===== src/rtl/sobel_pkg.sv =====
// Shared definitions for the Sobel front end: pixel type and the width of the
// downstream gradient sum.
package sobel_pkg;

    localparam int PIX_W     = 8;
    localparam int WIN_OUT_W = 12;

    typedef logic [PIX_W-1:0] pixel_t;

    // Zero-extends a pixel to the Sobel accumulator width.
    function automatic logic [WIN_OUT_W-1:0] pix_extend(input pixel_t p);
        return {{(WIN_OUT_W - PIX_W){1'b0}}, p};
    endfunction

endpackage


===== src/rtl/sobel_window3x3_if.sv =====
// Pixel-in / window-out stream bundle between the raster source, the window
// generator and the Sobel core.
interface sobel_window3x3_if;
    import sobel_pkg::*;

    logic   in_valid;
    logic   in_ready;
    logic   in_sof;
    pixel_t in_pixel;

    logic   out_valid;
    logic   out_ready;
    logic   out_last;
    pixel_t z1, z2, z3, z4, z5, z6, z7, z8, z9;

    modport master (
        output in_valid, in_sof, in_pixel, out_ready,
        input  in_ready, out_valid, out_last,
        input  z1, z2, z3, z4, z5, z6, z7, z8, z9
    );

    modport slave (
        input  in_valid, in_sof, in_pixel, out_ready,
        output in_ready, out_valid, out_last,
        output z1, z2, z3, z4, z5, z6, z7, z8, z9
    );

endinterface


===== src/rtl/sobel_line_buffer.sv =====
// Two-line history for the 3x3 window: one read-before-write per accepted pixel.
// Returns row r-2 (a) and row r-1 (b) at the current column.
module sobel_line_buffer #(
    parameter int IMG_W  = 64,
    parameter int PIX_W  = 8,
    parameter int ADDR_W = $clog2(IMG_W)
) (
    input  logic              clk,
    input  logic              we,
    input  logic [ADDR_W-1:0] addr,
    input  logic [PIX_W-1:0]  din,
    output logic [PIX_W-1:0]  a,
    output logic [PIX_W-1:0]  b
);

    // Contents are never reset; row/col gating keeps stale data out of valid windows.
    logic [PIX_W-1:0] lb0 [IMG_W];
    logic [PIX_W-1:0] lb1 [IMG_W];

    assign a = lb1[addr];
    assign b = lb0[addr];

    always_ff @(posedge clk) begin
        if (we) begin
            lb1[addr] <= lb0[addr];
            lb0[addr] <= din;
        end
    end

endmodule


===== src/rtl/sobel_window3x3.sv =====
// Streaming 3x3 neighbourhood generator feeding the Sobel core; emits only
// interior windows, registered, with a single output stage at full throughput.
module sobel_window3x3
    import sobel_pkg::*;
#(
    parameter int IMG_W = 64,
    parameter int IMG_H = 64,
    parameter int PIX_W = 8
) (
    input  logic              clk,
    input  logic              rst_n,
    sobel_window3x3_if.slave  bus
);

    localparam int COL_W = $clog2(IMG_W);
    localparam int ROW_W = $clog2(IMG_H);
    localparam logic [COL_W-1:0] COL_LAST = COL_W'(IMG_W - 1);
    localparam logic [ROW_W-1:0] ROW_LAST = ROW_W'(IMG_H - 1);
    localparam logic [COL_W-1:0] COL_FIRST_WIN = COL_W'(2);
    localparam logic [ROW_W-1:0] ROW_FIRST_WIN = ROW_W'(2);

    logic [COL_W-1:0] col, col_cur;
    logic [ROW_W-1:0] row, row_cur;
    logic             accept;
    logic             out_valid_q;
    logic             out_last_q;
    logic [PIX_W-1:0] lb_a, lb_b;
    pixel_t           z_q [1:9];

    assign bus.in_ready = !out_valid_q || bus.out_ready;
    assign accept       = bus.in_valid && bus.in_ready;

    // Start-of-frame forces the accepted pixel to (0,0) whatever the counters say.
    assign col_cur = bus.in_sof ? '0 : col;
    assign row_cur = bus.in_sof ? '0 : row;

    sobel_line_buffer #(
        .IMG_W  (IMG_W),
        .PIX_W  (PIX_W),
        .ADDR_W (COL_W)
    ) u_line_buffer (
        .clk  (clk),
        .we   (accept),
        .addr (col_cur),
        .din  (bus.in_pixel),
        .a    (lb_a),
        .b    (lb_b)
    );

    always_ff @(posedge clk) begin
        if (!rst_n) begin
            col <= '0;
            row <= '0;
        end else if (accept) begin
            if (col_cur == COL_LAST) begin
                col <= '0;
                row <= (row_cur == ROW_LAST) ? '0 : row_cur + 1'b1;
            end else begin
                col <= col_cur + 1'b1;
                row <= row_cur;
            end
        end
    end

    // The window shifts on every accept, including c=0/1, so the previous
    // line's columns are flushed before the first valid window of a row.
    always_ff @(posedge clk) begin
        if (!rst_n) begin
            z_q         <= '{default: '0};
            out_valid_q <= 1'b0;
            out_last_q  <= 1'b0;
        end else if (accept) begin
            z_q[1]      <= z_q[2];
            z_q[2]      <= z_q[3];
            z_q[3]      <= lb_a;
            z_q[4]      <= z_q[5];
            z_q[5]      <= z_q[6];
            z_q[6]      <= lb_b;
            z_q[7]      <= z_q[8];
            z_q[8]      <= z_q[9];
            z_q[9]      <= bus.in_pixel;
            out_valid_q <= (row_cur >= ROW_FIRST_WIN) && (col_cur >= COL_FIRST_WIN);
            out_last_q  <= (row_cur == ROW_LAST) && (col_cur == COL_LAST);
        end else if (bus.out_ready) begin
            out_valid_q <= 1'b0;
        end
    end

    assign bus.out_valid = out_valid_q;
    assign bus.out_last  = out_last_q;
    assign bus.z1 = z_q[1];
    assign bus.z2 = z_q[2];
    assign bus.z3 = z_q[3];
    assign bus.z4 = z_q[4];
    assign bus.z5 = z_q[5];
    assign bus.z6 = z_q[6];
    assign bus.z7 = z_q[7];
    assign bus.z8 = z_q[8];
    assign bus.z9 = z_q[9];

endmodule


===== src/flat_wrapper.sv =====
// flat-port wrapper written by rule: the top's interface ports become plain ports
module sobel_window3x3_flat import sobel_pkg::*;
#(
    parameter int IMG_W = 64,
    parameter int IMG_H = 64,
    parameter int PIX_W = 8
)
  (clk, rst_n, bus_in_valid, bus_in_sof, bus_in_pixel, bus_out_ready, bus_in_ready, bus_out_valid, bus_out_last, bus_z1, bus_z2, bus_z3, bus_z4, bus_z5, bus_z6, bus_z7, bus_z8, bus_z9);
  sobel_window3x3_if bus_i ();
  input  logic clk;
  input  logic rst_n;
  input wire logic [$bits(bus_i.in_valid)-1:0] bus_in_valid;
  input wire logic [$bits(bus_i.in_sof)-1:0] bus_in_sof;
  input wire logic [$bits(bus_i.in_pixel)-1:0] bus_in_pixel;
  input wire logic [$bits(bus_i.out_ready)-1:0] bus_out_ready;
  output wire logic [$bits(bus_i.in_ready)-1:0] bus_in_ready;
  output wire logic [$bits(bus_i.out_valid)-1:0] bus_out_valid;
  output wire logic [$bits(bus_i.out_last)-1:0] bus_out_last;
  output wire logic [$bits(bus_i.z1)-1:0] bus_z1;
  output wire logic [$bits(bus_i.z2)-1:0] bus_z2;
  output wire logic [$bits(bus_i.z3)-1:0] bus_z3;
  output wire logic [$bits(bus_i.z4)-1:0] bus_z4;
  output wire logic [$bits(bus_i.z5)-1:0] bus_z5;
  output wire logic [$bits(bus_i.z6)-1:0] bus_z6;
  output wire logic [$bits(bus_i.z7)-1:0] bus_z7;
  output wire logic [$bits(bus_i.z8)-1:0] bus_z8;
  output wire logic [$bits(bus_i.z9)-1:0] bus_z9;
  assign bus_i.in_valid = bus_in_valid;
  assign bus_i.in_sof = bus_in_sof;
  assign bus_i.in_pixel = bus_in_pixel;
  assign bus_i.out_ready = bus_out_ready;
  assign bus_in_ready = bus_i.in_ready;
  assign bus_out_valid = bus_i.out_valid;
  assign bus_out_last = bus_i.out_last;
  assign bus_z1 = bus_i.z1;
  assign bus_z2 = bus_i.z2;
  assign bus_z3 = bus_i.z3;
  assign bus_z4 = bus_i.z4;
  assign bus_z5 = bus_i.z5;
  assign bus_z6 = bus_i.z6;
  assign bus_z7 = bus_i.z7;
  assign bus_z8 = bus_i.z8;
  assign bus_z9 = bus_i.z9;
  sobel_window3x3 #(.IMG_W(IMG_W), .IMG_H(IMG_H), .PIX_W(PIX_W)) u_core (.clk(clk), .rst_n(rst_n), .bus(bus_i));
endmodule

===== config.mk =====
export PLATFORM = asap7
export DESIGN_NAME = sobel_window3x3_flat
export DESIGN_NICKNAME = d
export VERILOG_FILES = /design/src/rtl/sobel_pkg.sv /design/src/rtl/sobel_window3x3_if.sv /design/src/rtl/sobel_line_buffer.sv /design/src/rtl/sobel_window3x3.sv /design/src/flat_wrapper.sv
export SDC_FILE = /design/constraint.sdc
export NUM_CORES = 1
export LEC_CHECK = 0
export CAP_MARGIN = 15
export CORE_ASPECT_RATIO = 1.2
export CORE_MARGIN = 1
export CORE_UTILIZATION = 46
export CORNER = TC
export DETAILED_ROUTE_END_ITERATION = 8
export DONT_BUFFER_PORTS = 1
export MAX_ROUTING_LAYER = M5
export PLACE_DENSITY = 0.62
export SYNTH_ARGS = -nofsm -noshare
export SYNTH_HDL_FRONTEND = slang
export SYNTH_SLANG_ARGS = --single-unit

===== constraint.sdc =====
# times in ps, capacitances in fF
create_clock -name clk -period 450 [get_ports clk]
set_clock_uncertainty 15 [all_clocks]
set_input_delay 90 -clock clk [delete_from_list [all_inputs] [get_ports clk]]
set_output_delay 90 -clock clk [all_outputs]
set_load 1 [all_outputs]

==> results of run 1 <==
[cell families after synthesis]
| logic type | after synthesis | synth area share (%) |
|---|---|---|
| compound gates | 2033 | 28.8 |
| buf+inv | 827 | 7.40 |
| flops | 1110 | 43.2 |
| simple gates | 1737 | 20.6 |
[cells in the mapped netlist (22+ instances only)]
| master | instances |
|---|---|
| AO221x1 | 32 |
| BUFx2 | 442 |
| OR4x1 | 26 |
| AND2x2 | 190 |
| INVx1 | 271 |
| OAI21x1 | 65 |
| NOR2x1 | 219 |
| AO21x1 | 539 |
| OR3x1 | 121 |
| OA21x2 | 943 |
| OAI22x1 | 30 |
| DFFHQNx1 | 1110 |
| OR5x1 | 29 |
| OA222x2 | 22 |
| OA211x2 | 278 |
| NAND2x1 | 980 |
| AND3x1 | 95 |
| BUFx3 | 83 |
| OR2x2 | 48 |
[through the flow]
stage	util, %	hold slack [ps]	area (um2)
floorplan	-	48.0	749
global placement	47.7	49.2	772
detailed placement	47.7	48.9	772
CTS	50.3	0.0137	815
global route	50.5	6.19	817
finish	50.5	17.1	817
[final cells by class]
class	instances	area, um2	share of cell area (%)
Sequential cell	1110	324	39.6
Timing Repair Buffer	544	66.1	8.09
Clock buffer	96	31.4	3.84
Clock inverter	10	0.860	0.105
Multi-Input combinational cell	3770	371	45.4
Tap cell	408	11.9	1.46
Timing Repair inverter	1	0.0875	0.0107
Inverter	274	12.2	1.49
[worst max-delay path by stage]
stage | startpoint | end | slack [ps] | cells past startpoint
2_1_floorplan | bus_in_sof | u_core.u_line_buffer.lb1[44][0]$_DFFE_PP_ | 25 | 13
3_5_place_dp | bus_in_sof | u_core.u_line_buffer.lb1[32][4]$_DFFE_PP_ | -90 | 9
3_3_place_gp | bus_in_sof | u_core.u_line_buffer.lb1[32][4]$_DFFE_PP_ | -89 | 9
6_report | u_core.col[0]$_SDFFE_PN0P_ | u_core.u_line_buffer.lb1[22][5]$_DFFE_PP_ | -61 | 12
4_1_cts | u_core.col[0]$_SDFFE_PN0P_ | u_core.u_line_buffer.lb1[49][4]$_DFFE_PP_ | -29 | 13
5_1_grt | u_core.col[0]$_SDFFE_PN0P_ | u_core.u_line_buffer.lb1[21][3]$_DFFE_PP_ | -58 | 12
[state kept, by name, indices dropped and copies added, names as in the netlist]
register                  count
u_core.bus.out_last           1
u_core.u_line_buffer.lb1    512
u_core.bus.out_valid          1
u_core.row                    6
u_core.bus.z6                 8
u_core.u_line_buffer.lb0    512
u_core.col                    6
u_core.bus.z5                 8
u_core.bus.z8                 8
u_core.bus.z1                 8
u_core.bus.z3                 8
u_core.bus.z9                 8
u_core.bus.z4                 8
u_core.bus.z7                 8
u_core.bus.z2                 8
[report_power, final]
part | internal, uW | leakage [uW] | switching [uW]
Combinational | 310 | 0.620 | 372
Clock | 1550 | 0.0508 | 1050
Sequential | 3000 | 0.238 | 39.7
Total | 4860 | 0.909 | 1460
[routing by layer]
layer	vias up	part of all wire, %	wire [um]
M7	-	0	0
M6	0	0	0
M5	0	2.2	468
M4	236	9.8	2050
M3	2924	50	10400
M2	30400	38	7890
M1	19500	-	-
[what timing repair did]
item,in CTS,in global routing
setup buffers,18,4
hold buffers,33,0
gates cloned,11,2
endpoints found under the hold margin,353,0
pin swaps,43,22
setup endpoints to repair,519,532
==> Flow_metrics.wiki, run 1 <==
{| class="wikitable"
! Metric !! Value
|-
| Final net count || 5771
|-
| Count of mapped cells out of synthesis || 5707
|-
| Final worst slack || -60.9 ps
|-
| Filler instances || 7970
|-
| Initial DRC Count || 1190
|-
| Power per Cell Area || 7730 nW/um2
|-
| Skew-Pair Late Insertion Delay || 100 ps
|-
| WS Path Type || reg -> reg
|-
| Violations in the final reports || slew limit, setup timing
|-
| Final Max Slew Viols || 51
|-
| M2 track demand over resource || 31.5%
|-
| Worst slew margin relative to its limit || -21.1%
|-
| Via count of the first global-routing pass || 44800
|-
| Post-Synthesis Cell Area || 749 um2
|-
| Most frequently used flop master after synthesis || DFFHQNx1
|-
| Detailed-route wire length || 20800 um
|-
| Worst setup timing slack at the placement stage || -89.9 ps
|-
| CTS root buffer || BUFx16f
|-
| Number of max-capacitance violations reported || 0
|-
| Flop2flop setup slack || -61 ps
|-
| Global routing usage on M3 || 28.5%
|-
| Worst setup EP type || flip-flop
|-
| Share of the synthesized area in the top cell type || 43.2%
|-
| Top Ports || 88
|-
| Data arrival time of the critical path || 585 ps
|-
| Post-route DRC violation count || 0
|-
| Number of optimization iterations in the first detailed-route pass || 5
|-
| Leakage Power || 0.909 uW
|-
| Layer with the highest usage after global routing || M2
|-
| Hold path depth || 2
|-
| Post-detailed-route via-to-cell ratio || 8.54
|-
| Cell family with most CP delay || buffers and inverters
|-
| Total vias in the final route || 53100
|-
| Endpoint of the worst hold-timing path || u_core.bus.z9[2]$_SDFFE_PN0P_
|-
| Total power after layout || 6320 uW
|-
| Total Die Area || 1800 um2
|-
| Number of synthesized register bits || 1110
|-
| Die X || 38.8 um
|-
| Crit path largest cell delay || 76 ps
|-
| Mapped Nets || 5720
|-
| Capture instance of the worst register-to-register path || u_core.u_line_buffer.lb1[22][5]$_DFFE_PP_
|-
| Row count || 163
|-
| Achievable Freq || 1960 MHz
|-
| Average cell area after synthesis || 0.131 um2
|-
| Fraction of layout cells with a size suffix above 1 || 38.3%
|-
| Area Overhead vs Synth || 9.00%
|-
| Final Instance Count excl. Fillers || 6213
|-
| Synth area leader || DFFHQNx1
|-
| Async set-reset flop share out of synthesis || 0%
|-
| Tcrit/Tclk final || 114%
|-
| Type of origin of the critical path || flip-flop
|-
| Per-cell routed wire length || 3.35 um
|-
| Core footprint || 1620 um2
|-
| GRT M4 Usage || 3.15%
|-
| Number of buffers and inverters on the critical path || 6
|-
| Critical path fanouts, max || 21
|-
| Cell type of the slowest stage on the worst timing path || DFFHQNx3
|-
| Most common library cell in the layout ignoring fill and taps || DFFHQNx1
|-
| Fraction of the yosys area taken by sequential cells || 43.2%
|-
| Startpoint of the lowest-slack register-to-register path || u_core.col[0]$_SDFFE_PN0P_
|-
| Count of clock tree sinks || 1110
|-
| GP Congestion || 0.681
|-
| Top library cells by usage in the layout, fill and taps aside || 1108 x DFFHQNx1, 980 x NAND2x1, 943 x OA21x2
|-
| Number of distinct library cells after synthesis || 44
|-
| Register-to-Register Path Depth || 12
|-
| Cell Chain, Critical Path || BUFx12f, INVx11, BUFx12f, BUFx12f, AO21x1, AOI22x1, AND5x1, OA33x2, OR4x1, BUFx6f, BUFx12f, OA21x2
|-
| Port bufs || 0
|-
| Overflow left after global routing || 0
|-
| Combined global-route utilization of all metal layers || 17.5%
|-
| DIE HEIGHT || 46.2 um
|-
| Placed Cells || 6040
|-
| Antenna diode count || 0
|-
| Top area cells in the synthesized netlist || DFFHQNx1 43%, OA21x2 13%, NAND2x1 11%
|-
| Clock edge transition at the registers on the reported setup and hold paths || 18 ps
|-
| Path class of the lowest-slack min-delay path || in -> reg
|-
| Top cell by count, worst path || BUFx12f
|-
| Final critical-path required period || 511 ps
|-
| Setup-violating endpoint count in the final report || 530
|-
| Setup_tns || -22583 ps
|-
| Number of CTS-inserted buffers || 57
|-
| Outcome || finished, violations left
|-
| Hold path startpoint || bus_in_pixel[2]
|-
| Worst-margin pin slew || 388 ps
|-
| Initial core utilization || 46.3%
|-
| Largest net degree at the start of global routing || 136
|-
| DRT antenna net count || 0
|-
| # H-tree levels || 2
|-
| Fin. Hold Viols || 0
|-
| First-pass GRT wire length || 29500 um
|-
| Total number of yosys warnings || 1
|-
| Setup repair after global routing missed its margin || yes
|-
| Clock Tree Buf Depth || 3
|-
| HPWL after detailed placement || 13400 um
|-
| Maximum vdd drop || 0.00574 V
|-
| Clock tree from TritonCTS || done
|-
| Data required time at the worst endpoint || 524 ps
|}
No activity file was read; power rests on OpenSTA's default activity.
==> run 2, diff against run 1 <==
--- a/config.mk
+++ b/config.mk
@@ -16,4 +16,6 @@
 export PLACE_DENSITY = 0.62
 export SYNTH_ARGS = -nofsm -noshare
 export SYNTH_HDL_FRONTEND = slang
+export SYNTH_HIERARCHICAL = 1
+export SYNTH_MINIMUM_KEEP_SIZE = 0
 export SYNTH_SLANG_ARGS = --single-unit
==> run 2 against run 1 <==
Net effect:
- non-clock buffer count shrank 6
- global-route usage shrank 1.2 points
- synthesized cell count shrank 10%
- first-iteration DRC count grew 4.1%
- sequential power grew 1%
- register-to-register slack gained 22 ps
- critical path type unchanged
- clock power is essentially flat
- area after synthesis shrank 6.0%
- largest power group unchanged
- the run ends with setup timing unresolved
- cell count shrank 8.6%
==> Flow_metrics.wiki, run 2 <==
{| class="wikitable"
! Metric !! Value
|-
| Crit. Startpoint || u_core/col[1]$_SDFFE_PN0P_
|-
| Post-route DRC violation count || 0 (unchanged)
|-
| Clock network fraction of design power || 41.4% (+0.3 points)
|-
| Clock edge transition at the registers on the reported setup and hold paths || 19 ps (about the same)
|-
| Number of distinct library cells after synthesis || 37 (-16%)
|-
| Outcome || finished, violations left
|-
| Fraction of power spent switching nets || 22.7% (-0.42 points)
|-
| Initial core utilization || 46.3% (about the same)
|-
| Path class of the lowest-slack min-delay path || in -> reg
|-
| Post-detailed-route via-to-cell ratio || 8.41 (-1.5%)
|-
| Fraction of the yosys area taken by sequential cells || 45.9% (+2.7 points)
|-
| Die X || 37.7 um (-2.9%)
|-
| Clock tree from TritonCTS || done
|-
| Area Overhead vs Synth || 10.4%
|-
| Violations in the final reports || setup timing
|-
| Port bufs || 0 (unchanged)
|-
| Count of clock tree sinks || 1110 (unchanged)
|-
| Most numerous cell in the Yosys netlist || DFFHQNx1
|-
| Final worst slack || -38.7 ps (+22.2 ps)
|-
| Number of optimization iterations in the first detailed-route pass || 5 (unchanged)
|-
| Setup_tns || -12041 ps (+10542 ps)
|-
| Share of the synthesized area in the top cell type || 45.9% (+2.7 points)
|-
| Fin. Hold Viols || 0 (unchanged)
|-
| Worst-margin pin slew || 238 ps (-149 ps)
|-
| Worst slew margin relative to its limit || 25.5% (+47 points)
|-
| Registers with the highest flip-flop counts || u_core/u_line_buffer/lb0: 512 flops, u_core/u_line_buffer/lb1: 512 flops
|-
| Fraction of layout cells with a size suffix above 1 || 33.5% (-4.8 points)
|-
| Achievable Freq || 2050 MHz (+4.5%)
|-
| Final critical-path required period || 489 ps (-22.2 ps)
|-
| Synth area leader || DFFHQNx1
|-
| GP Congestion || 0.665 (-2.4%)
|-
| Startpoint of the lowest-slack register-to-register path || u_core/col[1]$_SDFFE_PN0P_
|-
| Hold path startpoint || bus_in_pixel[7]
|-
| Power per Cell Area || 8150 nW/um2 (+5.4%)
|-
| Skew-Pair Late Insertion Delay || 101 ps (about the same)
|-
| Post-Synthesis Cell Area || 705 um2 (-6.0%)
|-
| Final hold slack || 11.8 ps (-5.27 ps)
|-
| Number of CTS-inserted buffers || 58 (+1.8%)
|-
| Detailed-route wire length || 18600 um (-11%)
|-
| Final design instance area without fill || 778 um2 (-4.7%)
|-
| Top library cells by usage in the layout, fill and taps aside || 1110 x DFFHQNx1, 622 x NAND2x1, 593 x AO21x1
|-
| DIE HEIGHT || 44.9 um (-2.9%)
|-
| Sequential share of power || 48.5% (+0.4 points)
|-
| Row count || 158 (-3.1%)
|-
| Power spent charging and discharging nets || 1440 uW (-1.4%)
|-
| Total number of yosys warnings || 34 (+33)
|-
| Total vias in the final route || 47800 (-10%)
|-
| Total power after layout || 6340 uW (+0.41%)
|-
| Final Max Slew Viols || 0 (-100%)
|-
| Async set-reset flop share out of synthesis || 0% (unchanged)
|-
| Largest net degree at the start of global routing || 108 (-21%)
|-
| DRT antenna net count || 0 (unchanged)
|-
| Most common library cell in the layout ignoring fill and taps || DFFHQNx1
|-
| Top Ports || 88 (unchanged)
|-
| Per-cell routed wire length || 3.27 um (-2.3%)
|-
| Setup repair after global routing missed its margin || yes
|-
| Top area cells in the synthesized netlist || DFFHQNx1 46%, NAND2x1 7.9%, OA21x2 7.7%
|-
| Clock Tree Buf Depth || 3 (unchanged)
|-
| Maximum vdd drop || 0.00447 V (-22%)
|-
| Final net count || 5248 (-9.1%)
|-
| HPWL after detailed placement || 12200 um (-9.4%)
|-
| Tcrit/Tclk final || 109% (-4.9 points)
|-
| Number of synthesized register bits || 1110 (unchanged)
|-
| Core footprint || 1520 um2 (-5.9%)
|-
| Top cell types by occurrence after synthesis || 1110 x DFFHQNx1, 633 x NAND2x1, 594 x AO21x1, 533 x OA21x2, 530 x NOR2x1
|-
| Worst setup EP type || flip-flop
|-
| WS Path Type || reg -> reg
|-
| Average cell area after synthesis || 0.138 um2 (+5.0%)
|-
| CTS root buffer || BUFx16f
|-
| First-pass GRT wire length || 26100 um (-12%)
|-
| Antenna diode count || 0 (unchanged)
|-
| Combined global-route utilization of all metal layers || 16.3% (-1.2 points)
|-
| Cell-internal power || 4900 uW (+0.96%)
|-
| Critical path fanouts, max || 16 (-24%)
|-
| # H-tree levels || 2 (unchanged)
|-
| Fraction of power consumed by combinational cells || 10.1% (-0.7 points)
|-
| Count of mapped cells out of synthesis || 5111 (-10%)
|-
| Data required time at the worst endpoint || 518 ps (-6 ps)
|-
| Overflow left after global routing || 0 (unchanged)
|-
| Data arrival time of the critical path || 557 ps (-28 ps)
|-
| Utilization after layout || 51.1% (+0.64 points)
|-
| Leakage Power || 0.847 uW (-6.9%)
|-
| Initial DRC Count || 1239 (+4.1%)
|-
| Type of origin of the critical path || flip-flop
|-
| Mapped Nets || 5124 (-10%)
|-
| Via count of the first global-routing pass || 40900 (-8.7%)
|-
| Most frequently used flop master after synthesis || DFFHQNx1
|-
| Setup-violating endpoint count in the final report || 501 (-5.5%)
|-
| Total Die Area || 1690 um2 (-5.7%)
|-
| Standard cell area after detailed placement || 725 um2 (-6.0%)
|-
| Number of max-capacitance violations reported || 0 (unchanged)
|}
run 2: cell count changes after synthesis, sizes merged, moves of 42 or more:
cell   change
NAND2    -350
BUF       -79
OA211    -137
OA22     +136
INV      -135
OAI21     -51
NOR2     +308
OA21     -410
OAI22    +200
AO21      +55
OR4       +42
run 2: area by class of cell:
cell class	count	area, um2
Sequential cell	1110	324
Clock inverter	14	2.01
Timing Repair Buffer	538	62.9
Fill cell	7392	744
Inverter	139	6.21
Tap cell	396	11.5
Clock buffer	94	31.4
Multi-Input combinational cell	3388	341
run 2: cell families (layout without fill, tap and decap cells):
logic type	count (synthesis)	after routing	share of synthesized area, %
flip-flops	1110	1110	45.9
XOR/XNOR	1	1	0.0248
AND/OR/NAND/NOR	1619	1619	20.3
buffers and inverters	613	785	5.96
AO/OA/AOI/OAI	1768	1768	27.8
run 2: power by group through the flow:
stage               Combinational [uW]  Clock [uW]  Sequential, uW
floorplan                          455           0            3170
global placement                   546           0            3180
detailed placement                 547           0            3180
CTS                                608        2630            3080
global route                       662        2710            3070
finish                             642        2620            3080
run 2: worst paths after layout:
check                           slack, ps  cells past startpoint                                   endpoint
worst min-delay path                   12                      1  u_core/u_line_buffer/lb0[49][7]$_DFFE_PP_
worst min register to register         50                      2  u_core/u_line_buffer/lb1[14][6]$_DFFE_PP_
worst max register to register        -39                     14  u_core/u_line_buffer/lb1[41][0]$_DFFE_PP_
worst max-delay path                  -39                     14  u_core/u_line_buffer/lb1[41][0]$_DFFE_PP_
run 2: worst max-delay path: stages (launching register included):
cell      delay [ps]
DFFHQNx1          60
NOR2x1            21
BUFx3             23
BUFx6f            20
NOR2x2            14
NAND2x2           22
BUFx12f           23
BUFx12f           26
OAI22x1           16
OR4x1             44
AO22x1            30
OR4x1             50
BUFx6f            32
BUFx12f           27
OA21x2            25
run 2: what timing repair did:
item | in CTS | in global routing
pin swaps | 24 | 30
cloned | 6 | 12
resized for setup | 96 | 58
hold buffers | 74 | 0
setup buffers | 26 | 17
setup endpoints to repair | 497 | 500
endpoints found under the hold margin | 236 | 0
run 2: metrics by stage:
stage | setup WS, ps | std cells
final | -38.7 | 5679
after global routing | -40.4 | 5679
after CTS | -18.0 | 5651
after detailed placement | -73.6 | 5438
after global placement | -72.2 | 5438
after floorplan | -60.8 | 5111
run 2: layer usage:
metal	wire length (um)	part of all wire [%]	global-route usage, %
M7	0	0	-
M6	0	0	-
M5	588	3.2	2.61
M4	1430	7.7	2.08
M3	9500	51	27.4
M2	7070	38	28.5
